$ cat src/rtl/cpu_sequencer_if.sv
// cpu_sequencer_if: PC, memory-port and accumulator control bundle between
// the sequencer (master) and the CPU datapath/memory (slave).
interface cpu_sequencer_if #(
   parameter int ADDR_W = 5,
   parameter int DATA_W = 8
);
   logic              run;
   logic [ADDR_W-1:0] pc_in;
   logic              pc_write;
   logic [ADDR_W-1:0] next_pc;
   logic [ADDR_W-1:0] mem_addr;
   logic              mem_rd;
   logic              mem_wr;
   logic              mem_ready;
   logic [DATA_W-1:0] mem_rdata;
   logic              acc_zero;
   logic              acc_load;
   logic [1:0]        alu_op;
   logic [DATA_W-1:0] ir_out;
   logic              halted;
   logic              fault;
   modport master (
      input  run, pc_in, mem_ready, mem_rdata, acc_zero,
      output pc_write, next_pc, mem_addr, mem_rd, mem_wr, acc_load, alu_op, ir_out, halted, fault
   );
   modport slave (
      output run, pc_in, mem_ready, mem_rdata, acc_zero,
      input  pc_write, next_pc, mem_addr, mem_rd, mem_wr, acc_load, alu_op, ir_out, halted, fault
   );
endinterface

$ cat src/rtl/cpu_sequencer.sv
// cpu_sequencer: multi-cycle fetch/decode/exec control FSM for the 8-bit CPU.
// Define CPU_SEQ_SINGLE_STEP_EN to add the step input and PAUSE state.
module cpu_sequencer #(
   parameter int ADDR_W     = 5,
   parameter int DATA_W     = 8,
   parameter int WAIT_LIMIT = 15
) (
   input logic clk,
   input logic reset,
`ifdef CPU_SEQ_SINGLE_STEP_EN
   input logic step,
`endif
   cpu_sequencer_if.master bus
);
   typedef enum logic [2:0] {
      IDLE, FETCH, DECODE, EXEC, HALT, FAULT
`ifdef CPU_SEQ_SINGLE_STEP_EN
      , PAUSE
`endif
   } state_t;
`ifdef CPU_SEQ_SINGLE_STEP_EN
   localparam state_t RESUME = PAUSE;
`else
   localparam state_t RESUME = FETCH;
`endif
   localparam logic [2:0] OP_NOP = 3'd0, OP_STA = 3'd2, OP_ADD = 3'd3,
                          OP_SUB = 3'd4, OP_JMP = 3'd5, OP_JZ = 3'd6, OP_HLT = 3'd7;
   state_t            state, next_state;
   logic [DATA_W-1:0] ir;
   logic [7:0]        wait_cnt;
   logic [2:0]        op;
   logic [ADDR_W-1:0] operand, pc_inc;
   logic              req, timed_out, pc_only;
   assign op        = ir[DATA_W-1 -: 3];
   assign operand   = ir[ADDR_W-1:0];
   assign pc_inc    = bus.pc_in + 1'b1;
   assign req       = bus.mem_rd | bus.mem_wr;
   assign timed_out = wait_cnt == 8'(WAIT_LIMIT);
   assign pc_only   = op inside {OP_NOP, OP_JMP, OP_JZ};
   assign bus.ir_out = ir;
   assign bus.halted = state == HALT;
   assign bus.fault  = state == FAULT;
   // The wait counter only runs while a request is stalled, so it is already
   // zero whenever FETCH or EXEC is entered.
   always_ff @(posedge clk or posedge reset) begin
      if (reset) begin
         state    <= IDLE;
         ir       <= '0;
         wait_cnt <= '0;
      end else begin
         state    <= next_state;
         if (state == FETCH && bus.mem_ready) ir <= bus.mem_rdata;
         wait_cnt <= (req && !bus.mem_ready) ? wait_cnt + 1'b1 : '0;
      end
   end
   always_comb begin
      next_state   = state;
      bus.pc_write = 1'b0;
      bus.next_pc  = '0;
      bus.mem_addr = '0;
      bus.mem_rd   = 1'b0;
      bus.mem_wr   = 1'b0;
      bus.acc_load = 1'b0;
      bus.alu_op   = 2'b00;
      case (state)
         IDLE: next_state = bus.run ? FETCH : IDLE;
         FETCH: begin
            bus.mem_addr = bus.pc_in;
            bus.mem_rd   = 1'b1;
            next_state   = bus.mem_ready ? DECODE : timed_out ? FAULT : FETCH;
         end
         DECODE: begin
            if (pc_only) begin
               bus.pc_write = 1'b1;
               bus.next_pc  = (op == OP_JMP || (op == OP_JZ && bus.acc_zero)) ? operand : pc_inc;
            end
            next_state = (op == OP_HLT) ? HALT : pc_only ? RESUME : EXEC;
         end
         EXEC: begin
            bus.mem_addr = operand;
            bus.mem_wr   = op == OP_STA;
            bus.mem_rd   = op != OP_STA;
            if (bus.mem_ready) begin
               bus.pc_write = 1'b1;
               bus.next_pc  = pc_inc;
               bus.acc_load = op != OP_STA;
               bus.alu_op   = (op == OP_ADD) ? 2'b01 : (op == OP_SUB) ? 2'b10 : 2'b00;
               next_state   = RESUME;
            end else if (timed_out) begin
               next_state = FAULT;
            end
         end
`ifdef CPU_SEQ_SINGLE_STEP_EN
         PAUSE: next_state = step ? FETCH : PAUSE;
`endif
         default: next_state = state;
      endcase
   end
endmodule

$ cat src/flat_wrapper.sv
// flat-port wrapper written by rule: the top's interface ports become plain ports
module cpu_sequencer_flat 
#(
   parameter int ADDR_W     = 5,
   parameter int DATA_W     = 8,
   parameter int WAIT_LIMIT = 15
)
  (clk, reset, bus_run, bus_pc_in, bus_mem_ready, bus_mem_rdata, bus_acc_zero, bus_pc_write, bus_next_pc, bus_mem_addr, bus_mem_rd, bus_mem_wr, bus_acc_load, bus_alu_op, bus_ir_out, bus_halted, bus_fault);
  cpu_sequencer_if #(.ADDR_W(ADDR_W), .DATA_W(DATA_W)) bus_i ();
  input logic clk;
  input logic reset;
  input wire logic [$bits(bus_i.run)-1:0] bus_run;
  input wire logic [$bits(bus_i.pc_in)-1:0] bus_pc_in;
  input wire logic [$bits(bus_i.mem_ready)-1:0] bus_mem_ready;
  input wire logic [$bits(bus_i.mem_rdata)-1:0] bus_mem_rdata;
  input wire logic [$bits(bus_i.acc_zero)-1:0] bus_acc_zero;
  output wire logic [$bits(bus_i.pc_write)-1:0] bus_pc_write;
  output wire logic [$bits(bus_i.next_pc)-1:0] bus_next_pc;
  output wire logic [$bits(bus_i.mem_addr)-1:0] bus_mem_addr;
  output wire logic [$bits(bus_i.mem_rd)-1:0] bus_mem_rd;
  output wire logic [$bits(bus_i.mem_wr)-1:0] bus_mem_wr;
  output wire logic [$bits(bus_i.acc_load)-1:0] bus_acc_load;
  output wire logic [$bits(bus_i.alu_op)-1:0] bus_alu_op;
  output wire logic [$bits(bus_i.ir_out)-1:0] bus_ir_out;
  output wire logic [$bits(bus_i.halted)-1:0] bus_halted;
  output wire logic [$bits(bus_i.fault)-1:0] bus_fault;
  assign bus_i.run = bus_run;
  assign bus_i.pc_in = bus_pc_in;
  assign bus_i.mem_ready = bus_mem_ready;
  assign bus_i.mem_rdata = bus_mem_rdata;
  assign bus_i.acc_zero = bus_acc_zero;
  assign bus_pc_write = bus_i.pc_write;
  assign bus_next_pc = bus_i.next_pc;
  assign bus_mem_addr = bus_i.mem_addr;
  assign bus_mem_rd = bus_i.mem_rd;
  assign bus_mem_wr = bus_i.mem_wr;
  assign bus_acc_load = bus_i.acc_load;
  assign bus_alu_op = bus_i.alu_op;
  assign bus_ir_out = bus_i.ir_out;
  assign bus_halted = bus_i.halted;
  assign bus_fault = bus_i.fault;
  cpu_sequencer #(.ADDR_W(ADDR_W), .DATA_W(DATA_W), .WAIT_LIMIT(WAIT_LIMIT)) u_core (.clk(clk), .reset(reset), .bus(bus_i));
endmodule
$ cat config.mk
export PLATFORM = asap7
export DESIGN_NAME = cpu_sequencer_flat
export DESIGN_NICKNAME = d
export VERILOG_FILES = /design/src/rtl/cpu_sequencer_if.sv /design/src/rtl/cpu_sequencer.sv /design/src/flat_wrapper.sv
export SDC_FILE = /design/constraint.sdc
export NUM_CORES = 1
export LEC_CHECK = 0
export BUFFER_PORTS_ARGS = -buffer_cell BUFx2_ASAP7_75t_R
export CAP_MARGIN = 20
export CORE_MARGIN = 2
export CORE_UTILIZATION = 52
export CORNER = WC
export DETAILED_ROUTE_END_ITERATION = 8
export GPL_TIMING_DRIVEN = 0
export HOLD_SLACK_MARGIN = 3.0
export PLACE_DENSITY_LB_ADDON = 0.3
export SETUP_SLACK_MARGIN = 40.0
export SYNTH_ARGS = -nofsm -noshare
export SYNTH_HDL_FRONTEND = slang
export SYNTH_SLANG_ARGS = --single-unit
$ cat constraint.sdc
# times in ps, capacitances in fF
create_clock -name clk -period 550 [get_ports clk]
set_clock_uncertainty 20 [all_clocks]
set_input_delay 55 -clock clk [delete_from_list [all_inputs] [get_ports clk]]
set_output_delay 55 -clock clk [all_outputs]
set_load 3 [all_outputs]
==> impl_metrics.ini, run 1 <==
[pwr]
powerDensity_nw_per_um2 = 7903
power_leakage_nw = 300.9
peakVddDrop_mv = 2.257

[route]
drt_iter0_markers = 66
vias = 1619
wirelength_um = 437
via_per_inst = 6.086
first_pass_iters = 4
wl_m2_um = 163
highest_layer = M5
antenna_left = 0
wl_m4_um = 40
remaining_drc_errors = 0
wl_per_cell_um = 1.643
m3_wirelength_um = 206

[setup_path]
crit_fanout = 5
crit_chain = XOR2x1 -> AO21x1 -> AND4x2 -> AO21x1 -> AO32x1 -> BUFx3 -> BUFx6f
start_kind = flip-flop
cp.required_ps = 475
crit_arrival_ps = 462
critical_path_class = reg -> out
crit_path_top_delay_cell = DFFASRHQNx1
endpoint_kind = output pin
regToRegSetupSlack_ps = 102
max_stage_delay_ps = 130
crit_top_cell = AO21x1

[die]
fp.dieH_um = 10.08
boundaryPins = 44
start_util_pct = 56.50
rows = 21
die-width_um = 10.08
dieArea_um2 = 101.5
coreArea_um2 = 33.99

[sta]
slew_headroom_pct = 22.50
slew_viol_final = 0
hold_viol = 0
finalCritPeriodShare_pct = 97.58
setup_violations = 0
min_period_ps = 536.7
worst_slew_pin_slew_ps = 248.0
fmax_ghz = 1.863
rsz0062_at_grt = yes

[placement]
gp_congestion = 0.4935
dp_hpwl_um = 354.9
port_buffers = 43
placed_area_um2 = 24.35

[global_route]
gr-usage-all-layers_pct = 5.202
grt_pass1_wl_um = 714
grt_pass1_vias = 1492
grt_max_degree = 20
grt-ovfl-total = 0

[logic_synthesis]
ys_seq_elements = 19
synth-simple-area-share_pct = 24.83
netlist_instances = 144
synth_fa_ha_area_share_pct = 0
yosysSeqAreaShare_pct = 37.51
async_reset_ff_share_pct = 100.0
synth-main-ff-cell = DFFASRHQNx1
synth_cell_type_count = 30
synth_xor_area_share_pct = 6.758
synth-compound-area-share_pct = 21.18
ys_warn_count = 1
synth_comb_area_leader = simple AND/OR/NAND/NOR gates
syn_area_per_cell_um2 = 0.1333
synth_area_um2 = 19.20

[hold_path]
hp-class = in -> reg

[outcome]
status = finished clean

[final_layout]
mostFrequentLayoutCells = BUFx2, DFFASRHQNx1, TIEHIx1, AO21x1, AND3x1
antenna_cells = 0
n_fill_cell = 169
stdcell_area_um2 = 26.16
final_common_cell = BUFx2
layout-drive-gt1-share_pct = 49.55
utilization_pct = 76.96
synthToLayoutAreaGrowth_pct = 36.22
layout.nets = 243

[cts]
cts_made_buffers = 3
root_buffer = BUFx2
cts.sinks = 19
clk_pin_slew_ps = 51
clock_latency_ps = 67
clockBufferDepth = 2
htreeDepth = 1
cts_tree = built

[run]
cap_violations = 0
-- routing by layer --
layer,global-route usage [%],up-vias
M3,10.16,103
M6,0,0
M2,11.63,860
M5,1.945,0
M4,1.609,26
M1,-,630
M7,0,-
-- sequential cells by signal, indices dropped and copies added (netlist names) --
signal             flops
u_core.bus.ir_out      8
u_core.wait_cnt        8
u_core.state           3
-- worst max-delay path: cells and delay by family (launching register included) --
| family | cells | cell delay, ps |
|---|---|---|
| AOI/OAI and AO/OA | 3 | 125 |
| xor gates and xnor gates | 1 | 51 |
| buffers and inverters | 2 | 56 |
| DFF | 1 | 130 |
| and+or+nand+nor | 1 | 33 |
-- report_power, final --
part | internal [mW] | switching (mW) | leakage (nW)
clock | 0.0103 | 0.00952 | 7.07
combinational | 0.0677 | 0.0702 | 250
sequential | 0.0421 | 0.00652 | 43.4
total | 0.120 | 0.0863 | 301
-- cell families after synthesis --
| logic type | count (synthesis) |
|---|---|
| and+or+nand+nor | 50 |
| AOI/OAI and AO/OA | 39 |
| buffers and inverters | 27 |
| DFF | 19 |
| xor gates and xnor gates | 8 |
| other | 1 |
-- synthesized netlist by cell type, types with 2 or more instances --
cell type / count / share of area (%)
OR2x2: 7 / 3.2
OR3x1: 5 / 2.3
AND2x2: 4 / 1.8
NAND2x1: 12 / 5.5
AO21x1: 14 / 6.4
OAI21x1: 3 / 1.8
AND3x1: 14 / 6.4
AND4x1: 2 / 1.1
BUFx6f: 2 / 1.5
AO32x1: 6 / 3.6
INVx2: 3 / 0.91
BUFx3: 4 / 1.8
INVx1: 12 / 2.7
AO22x1: 5 / 3.4
DFFASRHQNx1: 19 / 38
OA21x2: 10 / 5.3
XOR2x2: 4 / 3.3
XNOR2x2: 3 / 2.5
BUFx2: 4 / 1.5
-- timing repair --
| item | in CTS | in global routing |
|---|---|---|
| hold endpoints to repair | 8 | 0 |
| setup endpoints to repair | 13 | 10 |
| cloned | 0 | 0 |
| hold buffers | 8 | 0 |
| setup buffers | 7 | 0 |
| gates resized for setup | 12 | 1 |
| pin swaps | 8 | 3 |
-- path summary, 6_finish.rpt --
kind / start / end / depth (start not counted)
max: u_core.bus.ir_out[5] / bus_next_pc[3] / 7
max reg2reg: u_core.wait_cnt[0] / u_core.wait_cnt[7] / 5
min in group asynchronous: reset / u_core.wait_cnt[5] / 2
min reg2reg: u_core.wait_cnt[3] / u_core.wait_cnt[3] / 2
max in group asynchronous: reset / u_core.bus.ir_out[7] / 2
min: bus_mem_rdata[1] / u_core.bus.ir_out[1] / 3
-- metrics by stage --
| step | setup TNS, ps | setup WS (ps) | std cells | hold slack, ps | total power [mW] |
|---|---|---|---|---|---|
| final | 0 | 13.31 | 266 | 19.46 | 0.2067 |
| after CTS | 0 | 7.730 | 266 | 18.53 | 0.2069 |
| after global placement | 0 | 49.67 | 247 | 75.53 | 0.1768 |
| after global routing | -6.986 | -3.408 | 266 | 15.20 | 0.2142 |
| after floorplan | 0 | 110.7 | 162 | 49.85 | 0.1494 |
| after detailed placement | 0 | 48.76 | 247 | 75.88 | 0.1792 |
-- final cells by class --
class	instances	area [um^2]	share of cell area [%]
clock buffers	4	0.4228	1.617
flip-flops and latches	19	7.203	27.54
repair buffers	58	4.491	17.17
tie cells	19	0.8311	3.177
well taps	42	1.225	4.682
plain buffers	11	1.064	4.069
multi-input cells	97	10.15	38.80
inverters	16	0.7727	2.954
(Power assumes the default switching activity.)
==> run 2, diff against run 1 <==
ABC_AREA = 1   (was default)
CORE_UTILIZATION = 54   (was 52)
SKIP_CTS_REPAIR_TIMING = 1   (was default)
==> run 2 against run 1 <==
Net effect:
- cell count grew 21%
- global-route usage is essentially flat
- non-clock buffer count rose by 11
==> impl_metrics.ini, run 2 <==
[cts]
cts_made_buffers = 3
cts_tree = built
clockBufferDepth = 2
htreeDepth = 1
clock_latency_ps = 70
cts.sinks = 19
root_buffer = BUFx2
clk_pin_slew_ps = 55

[pwr]
power_leakage_nw = 348.6
p_int_mw = 0.1186
peakVddDrop_mv = 2.580
swShare_pct = 47.46
p_switching_mw = 0.1074
powerDensity_nw_per_um2 = 7424
p_comb_share_pct = 69.8
finalPower_mw = 0.2263
clkPwrFrac_pct = 9.2
p_seq_share_pct = 21.0

[sta]
min_period_ps = 511.6
setup_violations = 0
fmax_ghz = 1.955
hold_viol = 0
finalSetupTns_ps = 0
setup_ws_ps = 38.40
hold_ws_ps = 19.44
finalCritPeriodShare_pct = 93.02
worst_slew_pin_slew_ps = 248.7
rsz0062_at_grt = yes
slew_headroom_pct = 22.27
slew_viol_final = 0

[route]
drt_iter0_markers = 40
via_per_inst = 5.863
first_pass_iters = 4
wirelength_um = 501
wl_per_cell_um = 1.561
vias = 1882
antenna_left = 0
remaining_drc_errors = 0

[die]
fp.dieH_um = 10.47
rows = 23
die-width_um = 10.47
start_util_pct = 57.18
coreArea_um2 = 39.57
dieArea_um2 = 109.7
boundaryPins = 44

[placement]
port_buffers = 43
placed_area_um2 = 27.89
place_ws_ps = 70.35
dp_hpwl_um = 375.7
gp_congestion = 0.5428

[setup_path]
crit_arrival_ps = 437
cp_num_buf_inv = 3
endpoint_kind = output pin
cp.required_ps = 475
crit_fanout = 10
crit_family = flip-flops
crit_top_cell = BUFx2
crit_path_top_delay_cell = DFFASRHQNx1
crit_chain = AND3x4 -> BUFx3 -> AO32x1 -> BUFx2 -> BUFx2
critical_path_class = reg -> out
max_stage_delay_ps = 135
start_kind = flip-flop

[logic_synthesis]
async_reset_ff_share_pct = 100.0
synth_area_um2 = 22.63
syn_area_per_cell_um2 = 0.1243
netlist_instances = 182
synth_top_cell_by_area = DFFASRHQNx1
synthTopCellsByArea = DFFASRHQNx1, NAND2x1, OAI21x1
ys_warn_count = 1
ys_seq_elements = 19
yosysSeqAreaShare_pct = 31.83
synth_most_common_cell = INVx1
synth_top_cell_area_share_pct = 31.83
synth_commonest_cells = INVx1, NAND2x1, DFFASRHQNx1, OAI21x1
synth_cell_type_count = 32
synth-main-ff-cell = DFFASRHQNx1

[hold_path]
hp-class = in -> async

[global_route]
grt_max_degree = 20
grt-ovfl-total = 0
gr-usage-all-layers_pct = 5.188
grt_pass1_wl_um = 743
grt_pass1_vias = 1582

[final_layout]
n_fill_cell = 217
synthToLayoutAreaGrowth_pct = 34.73
stdcell_area_um2 = 30.49
layout-drive-gt1-share_pct = 42.18
layout.nets = 294
multi_input_comb_area_um2 = 12.83
mostFrequentLayoutCells = BUFx2, INVx1, NAND2x1, DFFASRHQNx1, TIEHIx1
final_common_cell = BUFx2
regArea_um2 = 7.203
antenna_cells = 0

[outcome]
status = finished clean

[run]
cap_violations = 0
run 2: changes by cell type in the layout (fill, tap and decap cells not counted), sizes merged, moves of 5 or more:
cell | previous run | this run
BUF | 73 | 84
OA21 | 10 | 1
NAND3 | 0 | 5
AO22 | 5 | 0
OAI21 | 3 | 15
NOR2 | 0 | 12
NAND2 | 12 | 26
OR2 | 8 | 1
AOI21 | 1 | 8
INV | 16 | 33
run 2: layout make-up:
cell class / count / area share [%]
multi-input cells: 120 / 42.09
well taps: 46 / 4.400
clock buffers: 4 / 1.387
tie cells: 19 / 2.726
inverters: 33 / 5.452
flip-flops and latches: 19 / 23.63
repair buffers: 71 / 17.46
plain buffers: 9 / 2.869
run 2: path summary, 6_finish.rpt:
check | start | slack, ps | cells past startpoint | to
worst max-delay path | u_core.state[1] | 38 | 5 | bus_mem_addr[3]
worst min-delay path | reset | 19 | 2 | u_core.wait_cnt[4]
worst max register to register | u_core.state[1] | 141 | 6 | u_core.wait_cnt[2]
worst min register to register | u_core.wait_cnt[3] | 86 | 2 | u_core.wait_cnt[3]
max in group asynchronous | reset | 438 | 2 | u_core.state[2]
min in group clk | bus_mem_rdata[4] | 29 | 4 | u_core.bus.ir_out[4]
run 2: power groups by stage:
stage | logic [mW] | registers [mW] | clock network [mW]
floorplan | 0.111 | 0.0500 | 0
global placement | 0.139 | 0.0508 | 0
detailed placement | 0.140 | 0.0509 | 0
CTS | 0.140 | 0.0501 | 0.0211
global route | 0.165 | 0.0481 | 0.0222
finish | 0.158 | 0.0475 | 0.0208
run 2: kinds of logic (layout without fill, tap and decap cells):
group / Yosys count / after routing / synth area share [%]
XOR/XNOR: 5 / 5 / 3.544
buffers and inverters: 42 / 117 / 11.28
AND/OR/NAND/NOR: 72 / 72 / 32.41
other: 1 / 19 / 0.1933
flip-flops: 19 / 19 / 31.83
AO/OA/AOI/OAI: 43 / 43 / 20.75
run 2: metrics by stage:
stage,util [%],instances
after floorplan,-,200
after detailed placement,70.49,289
final,77.05,321
after global placement,70.49,289
after CTS,71.55,293
after global routing,77.05,321
run 2: per-layer routing:
| layer | GRT usage, % | wire length [um] | vias up |
|---|---|---|---|
| M1 | - | - | 751 |
| M2 | 11.52 | 173 | 979 |
| M3 | 9.568 | 241 | 126 |
| M4 | 2.370 | 65 | 26 |
| M5 | 1.950 | 21 | 0 |
| M6 | 0 | 0 | 0 |
| M7 | 0 | 0 | - |
==> run 3, diff against run 2 <==
ABC_AREA = default   (was 1)
CORE_UTILIZATION = 52   (was 54)
==> run 3 against run 2 <==
Net effect:
- worst hold slack worse by 0.17 ps
- setup slack got worse by 20 ps
- wire length fell by 12%
- critical path depth up 3
- non-clock buffer count fell by 7
- largest cell class unchanged
- power is 6.1% lower
- clock power down 3%
- sequential share of layout area is 3.4 points higher
- cell count shrank 16%
- via count down 12%
- utilization increased by 1.3 points
- critical path type unchanged
- clock-buffer cell count stayed put
==> impl_metrics.ini, run 3 (same netlist as run 1, synthesis figures left out) <==
[outcome]
status = finished clean

[setup_path]
crit_arrival_ps = 456
start_kind = flip-flop
crit_fanout = 7
cp.required_ps = 475
regToRegSetupSlack_ps = 104
endpoint_kind = output pin
critical_path_class = reg -> out

[die]
fp.dieH_um = 10.08
boundaryPins = 44
dieArea_um2 = 101.5
die-width_um = 10.08
start_util_pct = 56.50
coreArea_um2 = 33.99
rows = 21

[cts]
clock_latency_ps = 67
clk_pin_slew_ps = 51
cts_made_buffers = 3
cts.sinks = 19
clockBufferDepth = 2
htreeDepth = 1
cts_tree = built
root_buffer = BUFx2

[final_layout]
stdcell_count = 270
antenna_cells = 0
layout-drive-gt1-share_pct = 50.88
synthToLayoutAreaGrowth_pct = 38.65
mostFrequentLayoutCells = BUFx2, DFFASRHQNx1, TIEHIx1, AO21x1
layout.nets = 247
utilization_pct = 78.34
final_common_cell = BUFx2

[pwr]
peakVddDrop_mv = 2.262
powerDensity_nw_per_um2 = 7981
power_leakage_nw = 308.5

[sta]
slew_headroom_pct = 23.61
fmax_ghz = 1.882
hold_ws_ps = 19.27
min_period_ps = 531.5
finalCritPeriodShare_pct = 96.63
rsz0062_at_grt = yes
setup_violations = 0
hold_viol = 0
worst_slew_pin_slew_ps = 244.4
slew_viol_final = 0
finalSetupTns_ps = 0

[global_route]
grt-ovfl-total = 0
gr-usage-all-layers_pct = 5.020
grt_pass1_vias = 1430
grt_pass1_wl_um = 684
grt_max_degree = 20

[route]
m3_wirelength_um = 206
wl_m2_um = 162
wl_m4_um = 46
highest_layer = M5
via_per_inst = 6.156
remaining_drc_errors = 0
wl_per_cell_um = 1.630
first_pass_iters = 4
antenna_left = 0
vias = 1662
wirelength_um = 440
drt_iter0_markers = 39

[run]
cap_violations = 0

[hold_path]
hp-class = in -> reg

[placement]
port_buffers = 43
dp_hpwl_um = 354.9
gp_congestion = 0.4935
dp_cells = 247
-- run 3: final cells by class --
type / instances / area, um^2
multi-input cells: 97 / 10.26
well taps: 42 / 1.225
inverters: 16 / 0.7727
clock buffers: 4 / 0.4228
plain buffers: 11 / 1.094
flip-flops and latches: 19 / 7.203
fillers: 162 / 7.363
tie cells: 19 / 0.8311
repair buffers: 62 / 4.811
-- run 3: where the power goes --
part,internal (mW),leakage (nW),switching [mW]
clock network,0.0104,7.07,0.00978
logic,0.0719,258,0.0725
registers,0.0420,43.4,0.00558
-- run 3: stage by stage --
step,instance area (um^2),setup slack (ps),power [mW]
after floorplan,19.99,110.7,0.1494
after global placement,24.35,49.67,0.1768
after detailed placement,24.35,48.76,0.1792
after CTS,24.77,-36.64,0.1989
after global routing,26.62,4.982,0.2197
final,26.62,18.53,0.2125
-- run 3: critical path, cell delays in order (launching register included) --
cell and delay, ps:
DFFASRHQNx1 101, BUFx6f 38, XOR2x1 37, AO21x1 34
AND4x2 34, AO21x1 40, AO32x1 49, BUFx3 29
BUFx6f 26
-- run 3: final timing paths --
path	from	end	cells after the start
setup / recovery	u_core.bus.ir_out[6]	bus_next_pc[1]	8
hold / removal	bus_mem_rdata[1]	u_core.bus.ir_out[1]	3
setup reg to reg	u_core.wait_cnt[0]	u_core.wait_cnt[7]	5
hold reg to reg	u_core.wait_cnt[3]	u_core.wait_cnt[3]	2
max in group asynchronous	reset	u_core.wait_cnt[2]	2
min in group asynchronous	reset	u_core.wait_cnt[5]	2
-- run 3: routing by layer --
metal,global-route usage (%),up-vias
M1,-,639
M6,0,0
M4,1.529,24
M7,0,-
M3,9.541,118
M5,2.317,0
M2,11.16,881
